===== config.mk =====
export PLATFORM = ihp-sg13g2
export DESIGN_NAME = program_loader
export DESIGN_NICKNAME = d
export VERILOG_FILES = /design/src/rtl/program_loader.sv
export SDC_FILE = /design/constraint.sdc
export NUM_CORES = 1
export LEC_CHECK = 0
export BUFFER_PORTS_ARGS = -buffer_cell sg13g2_buf_4
export CELL_PAD_IN_SITES_DETAIL_PLACEMENT = 0
export CELL_PAD_IN_SITES_GLOBAL_PLACEMENT = 1
export CORE_UTILIZATION = 44
export CTS_CLUSTER_DIAMETER = 40
export DETAILED_ROUTE_END_ITERATION = 10
export PLACE_DENSITY = 0.8
export SETUP_SLACK_MARGIN = 0.05
export SYNTH_ARGS = -nofsm -noshare
export SYNTH_HDL_FRONTEND = slang
export SYNTH_SLANG_ARGS = --single-unit

===== constraint.sdc =====
create_clock -name clk -period 2.1 [get_ports clk]
set_clock_uncertainty 0.2 [all_clocks]
set_input_delay 0.42 -clock clk [delete_from_list [all_inputs] [get_ports clk]]
set_output_delay 0.42 -clock clk [all_outputs]
set_load 0.05 [all_outputs]

===== src/rtl/program_loader.sv =====
// Program loader: receives a framed byte stream (MAGIC, LEN[4] little-endian,
// payload, CSUM) and writes the payload into program memory at ascending byte
// addresses. Holds the core in reset while loading and reports done/error.
module program_loader #(
    parameter int unsigned MEM_BYTES      = 1024,
    parameter logic [31:0] BASE_ADDR      = 32'h0000_0000,
    parameter logic [7:0]  MAGIC          = 8'hA5,
    parameter int unsigned TIMEOUT_CYCLES = 1000000
) (
    input  logic        clk,
    input  logic        reset_n,
    input  logic [7:0]  rx_data,
    input  logic        rx_valid,
    output logic        write_enable,
    output logic [7:0]  write_data,
    output logic [31:0] write_address,
    output logic        clear_mem,
    output logic        cpu_reset,
    output logic        busy,
    output logic        load_done,
    output logic        load_error
);

    localparam int unsigned TW = $clog2(TIMEOUT_CYCLES + 1);

    typedef enum logic [2:0] {
        StIdle,
        StLen,
        StData,
        StCheck,
        StDone,
        StError
    } state_e;

    state_e        state_q, state_d;
    logic [31:0]   len_q, len_d;
    logic [1:0]    len_idx_q, len_idx_d;
    logic [31:0]   offset_q, offset_d;
    logic [7:0]    csum_q, csum_d;
    logic [TW-1:0] tmo_q, tmo_d;
    logic          we_q, we_d;
    logic [7:0]    wdata_q, wdata_d;
    logic [31:0]   waddr_q, waddr_d;
    logic          clr_q, clr_d;
    logic          cpu_rst_q, cpu_rst_d;
    logic          busy_q, busy_d;
    logic          done_q, done_d;
    logic          err_q, err_d;
    logic          expired;
    logic          fail;

    // Idle-cycle counter has hit its limit; a byte arriving this cycle still wins.
    assign expired = (tmo_q == TW'(TIMEOUT_CYCLES - 1));

    // Next-state and registered-output logic for the frame parser.
    always_comb begin
        state_d   = state_q;
        len_d     = len_q;
        len_idx_d = len_idx_q;
        offset_d  = offset_q;
        csum_d    = csum_q;
        tmo_d     = tmo_q;
        we_d      = 1'b0;
        wdata_d   = wdata_q;
        waddr_d   = waddr_q;
        clr_d     = 1'b0;
        cpu_rst_d = cpu_rst_q;
        busy_d    = busy_q;
        done_d    = done_q;
        err_d     = err_q;
        fail      = 1'b0;

        if (state_q == StLen || state_q == StData || state_q == StCheck) begin
            tmo_d = rx_valid ? '0 : tmo_q + TW'(1);
        end

        unique case (state_q)
            StIdle: begin
                if (rx_valid && rx_data == MAGIC) begin
                    clr_d     = 1'b1;
                    cpu_rst_d = 1'b1;
                    busy_d    = 1'b1;
                    done_d    = 1'b0;
                    err_d     = 1'b0;
                    len_d     = '0;
                    len_idx_d = '0;
                    offset_d  = '0;
                    csum_d    = '0;
                    tmo_d     = '0;
                    state_d   = StLen;
                end
            end
            StLen: begin
                if (rx_valid) begin
                    // Shift in from the top so the first (LSB) byte ends at [7:0].
                    len_d     = {rx_data, len_q[31:8]};
                    len_idx_d = len_idx_q + 2'd1;
                    if (len_idx_q == 2'd3) begin
                        if (len_d > MEM_BYTES) begin
                            fail = 1'b1;
                        end else if (len_d == 32'd0) begin
                            state_d = StCheck;
                        end else begin
                            state_d = StData;
                        end
                    end
                end else if (expired) begin
                    fail = 1'b1;
                end
            end
            StData: begin
                if (rx_valid) begin
                    we_d     = 1'b1;
                    wdata_d  = rx_data;
                    waddr_d  = BASE_ADDR + offset_q;
                    offset_d = offset_q + 32'd1;
                    csum_d   = csum_q + rx_data;
                    if (offset_d == len_q) begin
                        state_d = StCheck;
                    end
                end else if (expired) begin
                    fail = 1'b1;
                end
            end
            StCheck: begin
                if (rx_valid) begin
                    if (rx_data == csum_q) begin
                        done_d    = 1'b1;
                        cpu_rst_d = 1'b0;
                        busy_d    = 1'b0;
                        state_d   = StDone;
                    end else begin
                        fail = 1'b1;
                    end
                end else if (expired) begin
                    fail = 1'b1;
                end
            end
            StDone:  state_d = StIdle;
            StError: state_d = StIdle;
            default: state_d = StIdle;
        endcase

        // Core stays held in reset after a failed load.
        if (fail) begin
            err_d   = 1'b1;
            busy_d  = 1'b0;
            state_d = StError;
        end
    end

    // State and output registers; memory contents are never touched by reset.
    always_ff @(posedge clk or negedge reset_n) begin
        if (!reset_n) begin
            state_q   <= StIdle;
            len_q     <= '0;
            len_idx_q <= '0;
            offset_q  <= '0;
            csum_q    <= '0;
            tmo_q     <= '0;
            we_q      <= 1'b0;
            wdata_q   <= '0;
            waddr_q   <= BASE_ADDR;
            clr_q     <= 1'b0;
            cpu_rst_q <= 1'b0;
            busy_q    <= 1'b0;
            done_q    <= 1'b0;
            err_q     <= 1'b0;
        end else begin
            state_q   <= state_d;
            len_q     <= len_d;
            len_idx_q <= len_idx_d;
            offset_q  <= offset_d;
            csum_q    <= csum_d;
            tmo_q     <= tmo_d;
            we_q      <= we_d;
            wdata_q   <= wdata_d;
            waddr_q   <= waddr_d;
            clr_q     <= clr_d;
            cpu_rst_q <= cpu_rst_d;
            busy_q    <= busy_d;
            done_q    <= done_d;
            err_q     <= err_d;
        end
    end

    assign write_enable  = we_q;
    assign write_data    = wdata_q;
    assign write_address = waddr_q;
    assign clear_mem     = clr_q;
    assign cpu_reset     = cpu_rst_q;
    assign busy          = busy_q;
    assign load_done     = done_q;
    assign load_error    = err_q;

endmodule

After elaboration in Yosys (flattened, before gate mapping):

Cells that the tools add are included.

* muxes and demuxes: 49
* reductions and logical operators: 18
* magnitude comparators: 1
* equal/unequal tests: 21
* add/sub/neg operators: 4

Operators with widths (number)
* 32-bit case mux with 2 select lines: 2
* 32-bit 2-to-1 mux: 3
* 20-bit 2-to-1 mux: 4
* 32-bit by 1-bit adder with 32-bit output (second input constant): 1
* 32-bit == test: 1
* 32-bit by 11-bit greater-than comparator with 1-bit output (second input constant): 1
* 32-bit logical NOT: 1
* 3-bit 2-to-1 mux: 9
* 1-bit 2-to-1 mux: 21
* 20-bit by 1-bit adder with 20-bit output (second input constant): 1
* 20-bit == test (second input constant): 1
* 8-bit 2-to-1 mux: 2
* 8-bit case mux with 2 select lines: 1
* 3-bit != test (second input constant): 5
* 3-bit case mux with 4 select lines: 1
* 2-bit nonzero test: 5
* 3-bit by 2-bit != test with 1-bit output (second input constant): 3
* 8-bit adder: 1
* 8-bit == test: 1
* 8-bit == test (second input constant): 1
* 2-bit != test (second input constant): 4
* 4-bit AND reduction: 2
* 8-bit AND reduction: 1
* 3-bit by 2-bit == test with 1-bit output (second input constant): 2
* 14 further kinds: 19

* bits in registers: 143
* word-level logic and storage cells: 107
* output and inout port bits: 46
* input bits: 11

Longest topological paths before layout:

Gate-level depths: netlist of run 1.

* depth in word-level cells: 7
* gate-level depth with buffers: 11

Worst setup path after synthesis of run 1:

Ideal clock, no wire load.

* path kind: input port to flip-flop
* start: in rx_data[3]
* end: reg state_q[0]
* buffers on the path: 1
* arrival: 1.833 ns
* setup slack: -0.055 ns
* stages on the path: 9
* library setup time: 0.122 ns
* required time: 1.778 ns
* path through: buf_1 -> nor4_1 -> nand3_1 -> a21o_1 -> nor4_1 -> and4_1 -> nand4_1 -> o21ai_1 -> mux2_1

* longest elaborated chain between the ends: 7

Ends and longest elaborated chain
* start: declaration: RTL line 12 `input logic [7:0] rx_data,`
* 32-bit by 11-bit greater-than comparator with 1-bit output / 32-bit logical NOT (equally long branches): RTL line 99, 101
* 1-bit 2-to-1 mux (on tied branches): RTL line 99, 101
* 1-bit 2-to-1 mux / 3-bit 2-to-1 mux (equally long branches): RTL line 98, 99
* 1-bit 2-to-1 mux / 3-bit 2-to-1 mux (equally long branches): RTL line 94, 98
* 1-bit case mux with 3 select lines / 3-bit 2-to-1 mux (equally long branches): RTL line 77, 94
* 3-bit != test (no line) (tied with other cells)
* 8-bit AND reduction (no line) / 3-bit 2-to-1 mux (equally long branches)
* end signal: assignment: RTL line 155 `state_q <= StIdle;`
* end signal: assignment: RTL line 170 `state_q <= state_d;`
* end: declaration: RTL line 35 `state_e state_q, state_d;`

Several ways; a longest one is shown, not always the timed one. The select of a mux whose other input is x is not followed.
A chain may end at the register's enable or synchronous reset.

Worst setup path after layout of run 1:

* start: reg offset_q[1]
* end: reg state_q[0]

* longest elaborated chain between the ends: 4

Ends and longest elaborated chain
* start: declaration: RTL line 38 `logic [31:0] offset_q, offset_d;`
* start signal: assignment: RTL line 173 `offset_q <= offset_d;`
* 32-bit by 1-bit adder with 32-bit output: RTL line 116 `offset_d = offset_q + 32'd1;`
* 32-bit == test: RTL line 118 `if (offset_d == len_q) begin`
* 3-bit by 2-bit != test with 1-bit output (no line)
* 8-bit AND reduction (no line)

No other way between the ends.

==> parameters.txt, run 1 <==
Parameter                              Value

Run status
  Run status ... complete, but fails checks
  Failing checks ... max-fanout violations, negative setup slack

Critical path
  Timing endpoint of the critical path ... state_q[0]
  Endpoint of the most critical register-to-register path ... state_q[0]
  Ordered list of cells on the worst path ... nand4_1 > buf_2 > nor3_2 > nand4_1 > xnor2_1 > nor4_2 > nand4_1 > buf_2 > o21ai_1 > mux2_1
  Req. time, crit path ... 2.14 ns
  Category of the most critical setup path ... register to register
  Data arrival at the endpoint of the critical path ... 2.17 ns
  Length in cells of the worst reg-to-reg path ... 10
  Top fanout value on the critical path ... 4
  R2r setup slk ... -0.03 ns
  Logic depth of the worst path, buffers included ... 10
  Worst setup path startpoint ... offset_q[1]
  Worst path top cell family by delay ... simple AND/OR/NAND/NOR gates
  Critical Path End Type ... register
  RR Startpoint ... offset_q[1]
  Peak per-stage delay on the critical path ... 0.21 ns
  Most numerous cell on the critical path ... sg13g2_nand4_1
  Crit path buffers/inverters ... 2
  Slowest library cell on the worst path ... sg13g2_nand4_1
  Launching element type of the critical path ... register

Clocking
  Clock tree from TritonCTS ... done
  Total clock sinks ... 143
  Max Root-Sink Buffers ... 3
  Total CTS buffers ... 49
  Clock root buffer ... sg13g2_buf_8
  CTS H-Tree Depth ... 5
  Clk pin slew, worst setup/hold paths ... 0.03 ns
  Insertion delay of the later-clocked pin in the worst-skew pair ... 0.38 ns

GRT
  Vias in the first global route ... 7379
  Total Routing Usage GR ... 8.476%
  Global-route wire length before repair ... 47810 um
  Number of antenna violations at the first check in global routing ... 0
  Largest net degree at the start of global routing ... 17
  Global-route congestion overflow total ... 0

Finish
  Ant diodes ... 0
  Synthesis-to-layout area growth ... 22.77%
  Layout cell share with drive strength beyond 1 ... 13.10%
  Final Net Count ... 1174
  Post-layout instance area ... 18140 sq um

Route
  Antenna violation net count after detailed routing ... 0
  Vias per cell ... 6.116
  Average routed wire per standard cell ... 25.41 um
  DR pass1 iterations ... 4
  Initial DRC count ... 394
  Total Wirelength ... 29880 um
  Post-detailed-route DRC marker count ... 0
  Total via count in the routed design ... 7192

Floorplanning
  Chip height ... 218.3 um
  Std cell rows ... 48
  Total die area ... 47640 sq um
  Horiz. Die Dim ... 218.3 um
  I/O pins ... 57
  Placeable core region ... 33180 sq um
  Starting Density ... 44.54%
  Count of inserted tapcells ... 0

STA
  Fin. max-slew vios ... 0
  Minimum clock period ... 2.131 ns
  Ratio of final minimum period to clock period ... 101.5%
  Setup repair after global routing missed its margin ... yes
  Max transition margin ... 90.05%
  Final critical-path setup slack ... -0.03145 ns
  Actual slew at the worst max-slew pin ... 0.2496 ns
  Pins over their fanout limit ... 1
  Hold Violations, Final ... 0
  Achievable Freq ... 469.2 MHz
  Setup-violating endpoint count in the final report ... 3

Power
  Pwr dens ... 561.7 nW/um^2
  Maximum resistive drop on vdd ... 21.26 mV
  Proportion of power drawn by flip-flops and latches ... 46.9%
  Net switching share of the total power ... 25.16%
  Clk network pwr share ... 32.0%
  Internal power ... 0.007626 W
  Switch Pwr ... 0.002564 W
  Leakage power figure ... 1054 nW
  Combinational Power Share ... 21.2%

Logic synthesis
  Number of register bits inferred by synthesis ... 143
  Top_reg_cell synth ... sg13g2_dfrbpq_1
  Cell types with the largest area share after synthesis ... sg13g2_dfrbpq_1, sg13g2_o21ai_1, sg13g2_nand3_1
  Net count of the mapped netlist ... 954
  Cell area after technology mapping ... 14780 sq um
  Yosys warning count ... 1
  Cells after synthesis ... 943
  Top post-synthesis cells by count ... sg13g2_dfrbpq_1, sg13g2_o21ai_1, sg13g2_buf_1, sg13g2_nand2_1, sg13g2_nand3_1
  Cell type contributing the most total cell area after synthesis ... sg13g2_dfrbpq_1
  Number of distinct library cell variants in the gate-level netlist after synthesis ... 32
  Avg Inst Size Synth ... 15.67 sq um
  Area share of the leading cell type in the synthesized netlist ... 47.40%
  Sequential-to-total area share from yosys stat ... 47.40%
  Most used standard cell by instance count after synthesis ... sg13g2_dfrbpq_1

Placed design
  Placed wire-length estimate after detailed placement ... 22670 um
  Number of buffer cells added on primary ports ... 56
  Placer's final routability congestion estimate ... 0.4791
  Minimum setup slack after placement ... -0.08331 ns
  Instance area after placement ... 16260 sq um

Min path
  HP Class ... primary input to asynchronous set/reset pin

Run
  Max Cap Viol ... 0
==> sequential cells by signal, indices dropped and copies added (netlist names), 2 cells and up <==
name / cells
len_idx_q: 2
csum_q: 8
offset_q: 32
write_address: 32
len_q: 32
tmo_q: 20
write_data: 8
state_q: 3
==> layer usage <==
metal	track usage [%]	vias to the layer above	routed length, um
Metal1	-	3814	-
Metal2	20.72	3249	15480
Metal3	13.86	126	13650
Metal4	0.01848	3	712
Metal5	0	-	35
==> placed cells by master (no fill, tap or decap) <==
master / netlist / routed
sg13g2_buf_16: 0 / 16
sg13g2_nand3_1: 73 / 73
sg13g2_inv_1: 55 / 70
sg13g2_and3_1: 6 / 5
sg13g2_nand4_1: 34 / 34
sg13g2_or4_1: 2 / 2
sg13g2_buf_1: 78 / 183
sg13g2_dfrbpq_1: 143 / 139
sg13g2_nor2b_1: 7 / 7
sg13g2_a22oi_1: 7 / 7
sg13g2_nor4_2: 1 / 8
sg13g2_xor2_1: 26 / 26
sg13g2_nand2b_1: 9 / 9
sg13g2_nor3_2: 3 / 3
sg13g2_or3_1: 3 / 3
sg13g2_nor2_1: 61 / 61
sg13g2_nand3b_1: 3 / 3
sg13g2_a221oi_1: 6 / 6
sg13g2_and3_2: 1 / 2
sg13g2_and4_1: 13 / 11
sg13g2_o21ai_1: 117 / 117
sg13g2_buf_2: 16 / 19
sg13g2_or2_1: 9 / 9
sg13g2_nor4_1: 27 / 20
sg13g2_xnor2_1: 36 / 36
sg13g2_a21oi_1: 29 / 29
sg13g2_and2_1: 17 / 17
sg13g2_dfrbpq_2: 0 / 4
sg13g2_buf_8: 3 / 38
sg13g2_a21o_1: 25 / 25
sg13g2_buf_4: 3 / 62
sg13g2_nand2_1: 77 / 77
sg13g2_and4_2: 0 / 2
sg13g2_nor3_1: 20 / 20
sg13g2_mux2_1: 33 / 33
==> power by group through the flow <==
stage | combinational, W | clock (W) | sequential (W)
after floorplan | 0.00144 | 0 | 0.00483
after global placement | 0.00206 | 0 | 0.00479
after detailed placement | 0.00210 | 0 | 0.00479
after CTS | 0.00214 | 0.00329 | 0.00478
after global routing | 0.00239 | 0.00344 | 0.00483
final | 0.00216 | 0.00326 | 0.00477
==> metrics by stage <==
stage | cells | total power, W | TNS (ns) | hold WS (ns) | utilization, %
floorplan | 943 | 0.006264 | 0 | 0.07257 | -
global placement | 1094 | 0.006852 | -0.2485 | 0.07853 | 49.00
detailed placement | 1094 | 0.006892 | -0.2472 | 0.07988 | 49.00
CTS | 1172 | 0.01021 | 0 | 0.04085 | 54.42
global route | 1176 | 0.01065 | -0.7073 | 0.005981 | 54.68
finish | 1176 | 0.01019 | -0.06892 | 0.05694 | 54.68
==> how the worst min path moves through the flow <==
stage	slack, ns	cells after the start	to	start
6_report	0.06	1	offset_q[10]	reset_n
5_1_grt	0.006	1	offset_q[10]	reset_n
4_1_cts	0.04	1	write_address[14]	reset_n
3_5_place_dp	0.08	2	write_address[6]	write_address[6]
3_3_place_gp	0.08	2	write_address[28]	write_address[28]
2_1_floorplan	0.07	2	len_q[4]	len_q[4]
==> cells by family (layout without fill, tap and decap cells) <==
family / count (synthesis) / count (layout) / share of synthesized area (%)
AO/OA/AOI/OAI: 184 / 184 / 12.21
XOR/XNOR: 62 / 62 / 6.090
buffers and inverters: 155 / 388 / 7.612
flip-flops: 143 / 143 / 47.40
multiplexers: 33 / 33 / 4.052
AND/OR/NAND/NOR: 366 / 366 / 22.63
==> cell type report <==
cell class	count	area, sq um
Sequential cell	143	7013
Inverter	55	299.4
Multi-Input combinational cell	645	6728
Fill cell	1847	15040
Clock buffer	49	1504
Timing Repair Buffer	269	2518
Clock inverter	15	81.65
==> timing repair <==
item / 4_1_cts / 5_1_grt
setup buffers: 14 / 4
setup endpoints to repair: 4 / 7
pin swaps: 21 / 14
resized for setup: 21 / 8
cloned: 0 / 0
hold buffers: 0 / 0
No activity file was read; power rests on OpenSTA's default activity.
==> inputs of run 2 (changes only) <==
Settings changed: CORE_MARGIN set to 30.
==> parameters.txt, run 2 (synthesis gave the netlist of run 1 again) <==
Parameter                              Value

Run status
  Run status ... complete, but fails checks (unchanged)
  Failing checks ... max-fanout violations, negative setup slack (unchanged)

Clocking
  Total CTS buffers ... 49 (unchanged)
  Insertion delay of the later-clocked pin in the worst-skew pair ... 0.37 ns (was 0.38 ns)
  Max Root-Sink Buffers ... 3 (unchanged)
  Hold-fix buffer count after cts ... 0 (unchanged)
  CTS H-Tree Depth ... 5 (unchanged)
  Clk pin slew, worst setup/hold paths ... 0.03 ns (about the same)
  Clock tree from TritonCTS ... done (unchanged)
  Clock root buffer ... sg13g2_buf_8 (unchanged)
  Total clock sinks ... 143 (unchanged)

Run
  Max Cap Viol ... 0 (unchanged)

Power
  Pwr dens ... 560.4 nW/um^2 (was 561.7 nW/um^2)
  Proportion of power drawn by flip-flops and latches ... 46.9% (about the same)
  Leakage power figure ... 1054 nW (about the same)
  Combinational Power Share ... 21.2% (about the same)
  Final total power ... 0.01018 W (was 0.01019 W)
  Switch Pwr ... 0.002565 W (was 0.002564 W)
  Maximum resistive drop on vdd ... 12.94 mV (was 21.26 mV)
  Net switching share of the total power ... 25.19% (was 25.16%)
  Internal power ... 0.007615 W (was 0.007626 W)
  Clk network pwr share ... 31.9% (was 32.0%)

Route
  Total Wirelength ... 30580 um (was 29880 um)
  DR pass1 iterations ... 4 (unchanged)
  Initial DRC count ... 355 (was 394)
  Total via count in the routed design ... 7284 (was 7192)
  Vias per cell ... 6.173 (was 6.116)
  Post-detailed-route DRC marker count ... 0 (unchanged)
  Average routed wire per standard cell ... 25.91 um (was 25.41 um)
  Antenna violation net count after detailed routing ... 0 (unchanged)

STA
  Tightest hold margin ... 0.07495 ns (was 0.05694 ns)
  Achievable Freq ... 468.4 MHz (was 469.2 MHz)
  Setup repair after global routing missed its margin ... yes (unchanged)
  Ratio of final minimum period to clock period ... 101.7% (was 101.5%)
  Pins over their fanout limit ... 1 (unchanged)
  Hold Violations, Final ... 0 (unchanged)
  Actual slew at the worst max-slew pin ... 0.3316 ns (was 0.2496 ns)
  Minimum clock period ... 2.135 ns (was 2.131 ns)
  Fin. max-slew vios ... 0 (unchanged)
  Max transition margin ... 86.77% (was 90.05%)
  Setup tns final ... -0.07479 ns (was -0.06892 ns)
  Final critical-path setup slack ... -0.03508 ns (was -0.03145 ns)
  Setup-violating endpoint count in the final report ... 3 (unchanged)

Critical path
  RR Startpoint ... offset_q[6] (was offset_q[1])
  Req. time, crit path ... 2.15 ns (was 2.14 ns)
  Endpoint of the most critical register-to-register path ... state_q[0] (unchanged)
  R2r setup slk ... -0.04 ns (was -0.03 ns)
  Length in cells of the worst reg-to-reg path ... 11 (was 10)
  Data arrival at the endpoint of the critical path ... 2.18 ns (was 2.17 ns)
  Worst setup path startpoint ... offset_q[6] (was offset_q[1])
  Category of the most critical setup path ... register to register (unchanged)
  Top fanout value on the critical path ... 4 (unchanged)
  Launching element type of the critical path ... register (unchanged)
  Timing endpoint of the critical path ... state_q[0] (unchanged)
  Critical Path End Type ... register (unchanged)

Floorplanning
  I/O pins ... 57 (unchanged)
  Std cell rows ... 48 (unchanged)
  Total die area ... 59180 sq um (was 47640 sq um)
  Starting Density ... 44.54% (unchanged)
  Horiz. Die Dim ... 243.3 um (was 218.3 um)
  Placeable core region ... 33180 sq um (unchanged)
  Chip height ... 243.3 um (was 218.3 um)
  Count of inserted tapcells ... 0 (unchanged)

Finish
  Top library cells by usage in the layout, fill and taps aside ... sg13g2_buf_1, sg13g2_dfrbpq_1, sg13g2_o21ai_1 (unchanged)
  Leading cell type in the layout, fill and taps excluded ... sg13g2_buf_1 (unchanged)
  Finished Core Util ... 54.76% (was 54.68%)
  Fill count ... 1852 (was 1847)
  Ant diodes ... 0 (unchanged)
  Synthesis-to-layout area growth ... 22.95% (was 22.77%)
  Post-layout instance area ... 18170 sq um (was 18140 sq um)
  Layout cell share with drive strength beyond 1 ... 13.98% (was 13.10%)
  Final Net Count ... 1178 (was 1174)

Placed design
  Instance area after placement ... 16290 sq um (was 16260 sq um)
  Placed wire-length estimate after detailed placement ... 23400 um (was 22670 um)
  Placer's final routability congestion estimate ... 0.4861 (was 0.4791)
  Number of buffer cells added on primary ports ... 56 (unchanged)

GRT
  Global-route wire length before repair ... 47770 um (was 47810 um)
  Largest net degree at the start of global routing ... 17 (unchanged)
  Total Routing Usage GR ... 6.881% (was 8.476%)
  Number of antenna violations at the first check in global routing ... 0 (unchanged)
  Global-route congestion overflow total ... 0 (unchanged)
  Vias in the first global route ... 7287 (was 7379)

Min path
  HP Class ... primary input to asynchronous set/reset pin (unchanged)
[run 2: changes by cell type in the layout (fill, tap and decap cells not counted)]
cell             change
sg13g2_buf_2        +14
sg13g2_buf_1        -10
sg13g2_buf_4         +2
sg13g2_buf_8         -2
sg13g2_dfrbpq_1      +2
sg13g2_dfrbpq_2      -2
sg13g2_and3_1        +1
sg13g2_and3_2        -1
sg13g2_nor2_1        -1
sg13g2_nor2_2        +1
sg13g2_nor4_1        +1
sg13g2_nor4_2        -1
[run 2: cell type report]
| cell class | instances | area, sq um | area share (%) |
|---|---|---|---|
| clock buffers | 49 | 1504 | 8.278 |
| clock inverters | 15 | 81.65 | 0.4494 |
| inverters | 55 | 299.4 | 1.648 |
| multi-input cells | 645 | 6721 | 36.99 |
| flip-flops and latches | 143 | 7009 | 38.58 |
| repair buffers | 273 | 2555 | 14.06 |
[run 2: timing repair]
action,CTS,global route
cloned,0,0
resized for setup,15,7
setup endpoints to repair,4,6
pin swaps,21,11
setup buffers,19,6
[run 2: how the worst min path moves through the flow]
stage	endpoint	slack [ns]
2_1_floorplan	len_q[4]	0.07
3_3_place_gp	write_data[1]	0.08
3_5_place_dp	write_data[1]	0.08
4_1_cts	write_address[9]	0.06
5_1_grt	write_address[9]	0.05
6_report	write_address[9]	0.07
[run 2: through the flow]
step	instances	worst slack, ns
after global routing	1180	-0.1746
after CTS	1174	0.004176
after detailed placement	1091	-0.1409
final	1180	-0.03508
after floorplan	943	0.06469
after global placement	1091	-0.08509
[run 2: power groups by stage]
stage / Combinational, W / Clock, W / Sequential [W]
after detailed placement: 0.00213 / 0 / 0.00480
final: 0.00216 / 0.00325 / 0.00477
after global placement: 0.00211 / 0 / 0.00479
after CTS: 0.00215 / 0.00328 / 0.00477
after global routing: 0.00240 / 0.00341 / 0.00482
after floorplan: 0.00144 / 0 / 0.00483
[run 2: critical path, cell delays in order, from the launching register on]
cell             delay (ns)
sg13g2_dfrbpq_1        0.18
sg13g2_nand4_1         0.17
sg13g2_buf_2           0.14
sg13g2_buf_8           0.08
sg13g2_nor3_2          0.13
sg13g2_nand3_1         0.17
sg13g2_mux2_1          0.18
sg13g2_a221oi_1        0.10
sg13g2_nand4_1         0.21
sg13g2_buf_4           0.13
sg13g2_o21ai_1         0.13
sg13g2_mux2_1          0.19
[run 2: layer usage]
metal   wire length (um)  vias to the layer above  GRT usage, %
Metal4               721                        0       0.08867
Metal2             15880                     3314         16.29
Metal5                 0                        -             0
Metal1                 -                     3824             -
Metal3             13970                      146         11.62
==> inputs of run 3 (changes only) <==
Settings changed: CTS_CLUSTER_SIZE set to 5, PLACE_DENSITY 0.8 to unset, PLACE_DENSITY_LB_ADDON set to 0.1, REMOVE_ABC_BUFFERS set to 1.
==> parameters.txt, run 3 (synthesis gave the netlist of run 1 again) <==
Parameter                              Value

Run status
  Run status ... complete, but fails checks (unchanged)
  Failing checks ... max-fanout violations, negative setup slack (unchanged)

Floorplanning
  Total die area ... 59180 sq um (unchanged)
  I/O pins ... 57 (unchanged)
  Chip height ... 243.3 um (unchanged)
  Placeable core region ... 33180 sq um (unchanged)
  Count of inserted tapcells ... 0 (unchanged)
  Std cell rows ... 48 (unchanged)
  Starting Density ... 44.54% (unchanged)
  Horiz. Die Dim ... 243.3 um (unchanged)

GRT
  Largest net degree at the start of global routing ... 17 (unchanged)
  Vias in the first global route ... 7469 (was 7287)
  Total Routing Usage GR ... 7.126% (was 6.881%)
  Number of antenna violations at the first check in global routing ... 1 (was 0)
  Global-route wire length before repair ... 49250 um (was 47770 um)
  Global-route congestion overflow total ... 0 (unchanged)

Finish
  Leading cell type in the layout, fill and taps excluded ... sg13g2_buf_1 (unchanged)
  Fill count ... 1888 (was 1852)
  Storage cell area ... 7013 sq um (was 7009 sq um)
  Final Net Count ... 1171 (was 1178)
  Ant diodes ... 0 (unchanged)
  Top library cells by usage in the layout, fill and taps aside ... sg13g2_buf_1, sg13g2_dfrbpq_1, sg13g2_o21ai_1 (unchanged)
  Layout cell share with drive strength beyond 1 ... 14.66% (was 13.98%)
  Synthesis-to-layout area growth ... 23.83% (was 22.95%)
  Area used by multi-input combinational logic ... 6733 sq um (was 6721 sq um)
  Post-layout instance area ... 18300 sq um (was 18170 sq um)

Clocking
  Total clock sinks ... 143 (unchanged)
  Max Root-Sink Buffers ... 3 (unchanged)
  Insertion delay of the later-clocked pin in the worst-skew pair ... 0.38 ns (was 0.37 ns)
  Total CTS buffers ... 49 (unchanged)
  Clk pin slew, worst setup/hold paths ... 0.03 ns (about the same)
  Hold-fix buffer count after cts ... 0 (unchanged)
  CTS H-Tree Depth ... 5 (unchanged)
  Clock tree from TritonCTS ... done (unchanged)
  Clock root buffer ... sg13g2_buf_8 (unchanged)

Route
  Total Wirelength ... 31570 um (was 30580 um)
  Vias per cell ... 6.326 (was 6.173)
  Total via count in the routed design ... 7420 (was 7284)
  Wire length on Metal4 ... 881 um (was 721 um)
  DR pass1 iterations ... 4 (unchanged)
  Average routed wire per standard cell ... 26.91 um (was 25.91 um)
  Post-detailed-route DRC marker count ... 0 (unchanged)
  Metal3 routed wirelength ... 14240 um (was 13970 um)
  Antenna violation net count after detailed routing ... 0 (unchanged)
  Initial DRC count ... 359 (was 355)
  WL Metal2 ... 16420 um (was 15880 um)

STA
  Actual slew at the worst max-slew pin ... 0.3115 ns (was 0.3316 ns)
  Ratio of final minimum period to clock period ... 102.7% (was 101.7%)
  Achievable Freq ... 463.8 MHz (was 468.4 MHz)
  Pins over their fanout limit ... 1 (unchanged)
  Setup repair after global routing missed its margin ... yes (unchanged)
  Setup-violating endpoint count in the final report ... 3 (unchanged)
  Final critical-path setup slack ... -0.05612 ns (was -0.03508 ns)
  Hold Violations, Final ... 0 (unchanged)
  Minimum clock period ... 2.156 ns (was 2.135 ns)
  Max transition margin ... 87.58% (was 86.77%)
  Fin. max-slew vios ... 0 (unchanged)

Critical path
  Critical Path End Type ... register (unchanged)
  Crit path buffers/inverters ... 3 (unchanged)
  Category of the most critical setup path ... register to register (unchanged)
  Peak per-stage delay on the critical path ... 0.23 ns (was 0.21 ns)
  Ordered list of cells on the worst path ... buf_8 > and4_2 > nand4_1 > buf_4 > nor4_2 > nor2_1 > o21ai_1 > nand4_1 > buf_4 > o21ai_1 > mux2_1 (was nand4_1 > buf_2 > buf_8 > nor3_2 > nand3_1 > mux2_1 > a221oi_1 > nand4_1 > buf_4 > o21ai_1 > mux2_1)
  Top fanout value on the critical path ... 5 (was 4)
  Slowest library cell on the worst path ... sg13g2_and4_2 (was sg13g2_nand4_1)
  Data arrival at the endpoint of the critical path ... 2.21 ns (was 2.18 ns)
  Worst path top cell family by delay ... simple AND/OR/NAND/NOR gates (unchanged)
  Launching element type of the critical path ... register (unchanged)
  Req. time, crit path ... 2.15 ns (about the same)

Run
  Max Cap Viol ... 0 (unchanged)

Power
  Leakage power figure ... 1037 nW (was 1054 nW)
  Final total power ... 0.01032 W (was 0.01018 W)
  Maximum resistive drop on vdd ... 8.183 mV (was 12.94 mV)
  Pwr dens ... 563.7 nW/um^2 (was 560.4 nW/um^2)

Placed design
  Instance area after placement ... 16370 sq um (was 16290 sq um)
  Number of buffer cells added on primary ports ... 56 (unchanged)
  Placed wire-length estimate after detailed placement ... 24090 um (was 23400 um)
  Placer's final routability congestion estimate ... 0.4988 (was 0.4861)

Min path
  HP Class ... register to register (was primary input to asynchronous set/reset pin)
## run 3: final cells by class
type | instances | area share [%]
Multi-Input combinational cell | 645 | 36.79
Timing Repair Buffer | 266 | 14.58
Clock buffer | 49 | 8.219
Inverter | 55 | 1.636
Clock inverter | 15 | 0.4462
Sequential cell | 143 | 38.32
## run 3: per-stage QoR
| step | setup TNS (ns) | worst slack [ns] | hold slack, ns | util (%) | std cells |
|---|---|---|---|---|---|
| finish | -0.1414 | -0.05612 | 0.08102 | 55.15 | 1173 |
| CTS | -0.1842 | -0.07193 | 0.08581 | 54.58 | 1166 |
| detailed placement | -0.6813 | -0.1923 | 0.07847 | 49.32 | 1093 |
| global route | -0.5755 | -0.1567 | 0.09884 | 55.15 | 1173 |
| floorplan | -156.12 | -2.964 | 0.07257 | - | 843 |
| global placement | -0.6256 | -0.1956 | 0.07356 | 49.32 | 1093 |
## run 3: path summary, 6_finish.rpt
kind                                    from                end  slack, ns  cells past startpoint
setup reg to reg                 offset_q[7]         state_q[0]      -0.06                     11
hold reg to reg            write_address[19]  write_address[19]       0.08                      2
max in group asynchronous            reset_n          csum_q[3]       1.03                      4
hold / removal             write_address[19]  write_address[19]       0.08                      2
setup / recovery                 offset_q[7]         state_q[0]      -0.06                     11
min in group asynchronous            reset_n          load_done       0.23                      2
## run 3: repair_timing
action,4_1_cts,5_1_grt
endpoints found under the setup margin,4,5
pin swaps,15,21
resized for setup,14,21
setup buffers,9,8
## run 3: layer usage
| layer | global-route usage [%] | share of wire (%) |
|---|---|---|
| Metal4 | 0.1478 | 2.8 |
| Metal5 | 0 | 0.076 |
| Metal2 | 17.38 | 52 |
| Metal3 | 11.58 | 45 |
## run 3: report_power, final
group / total [W] / switching (W) / internal (W)
combinational: 0.00225 / 0.00129 / 0.000963
sequential: 0.00477 / 0.000333 / 0.00444
clock: 0.00329 / 0.00101 / 0.00228
total: 0.0103 / 0.00263 / 0.00768
## run 3: tightest hold or removal path, stage by stage, from the launching register on
cell,delay (ns)
sg13g2_dfrbpq_1,0.17
sg13g2_nand2_1,0.04
sg13g2_o21ai_1,0.04
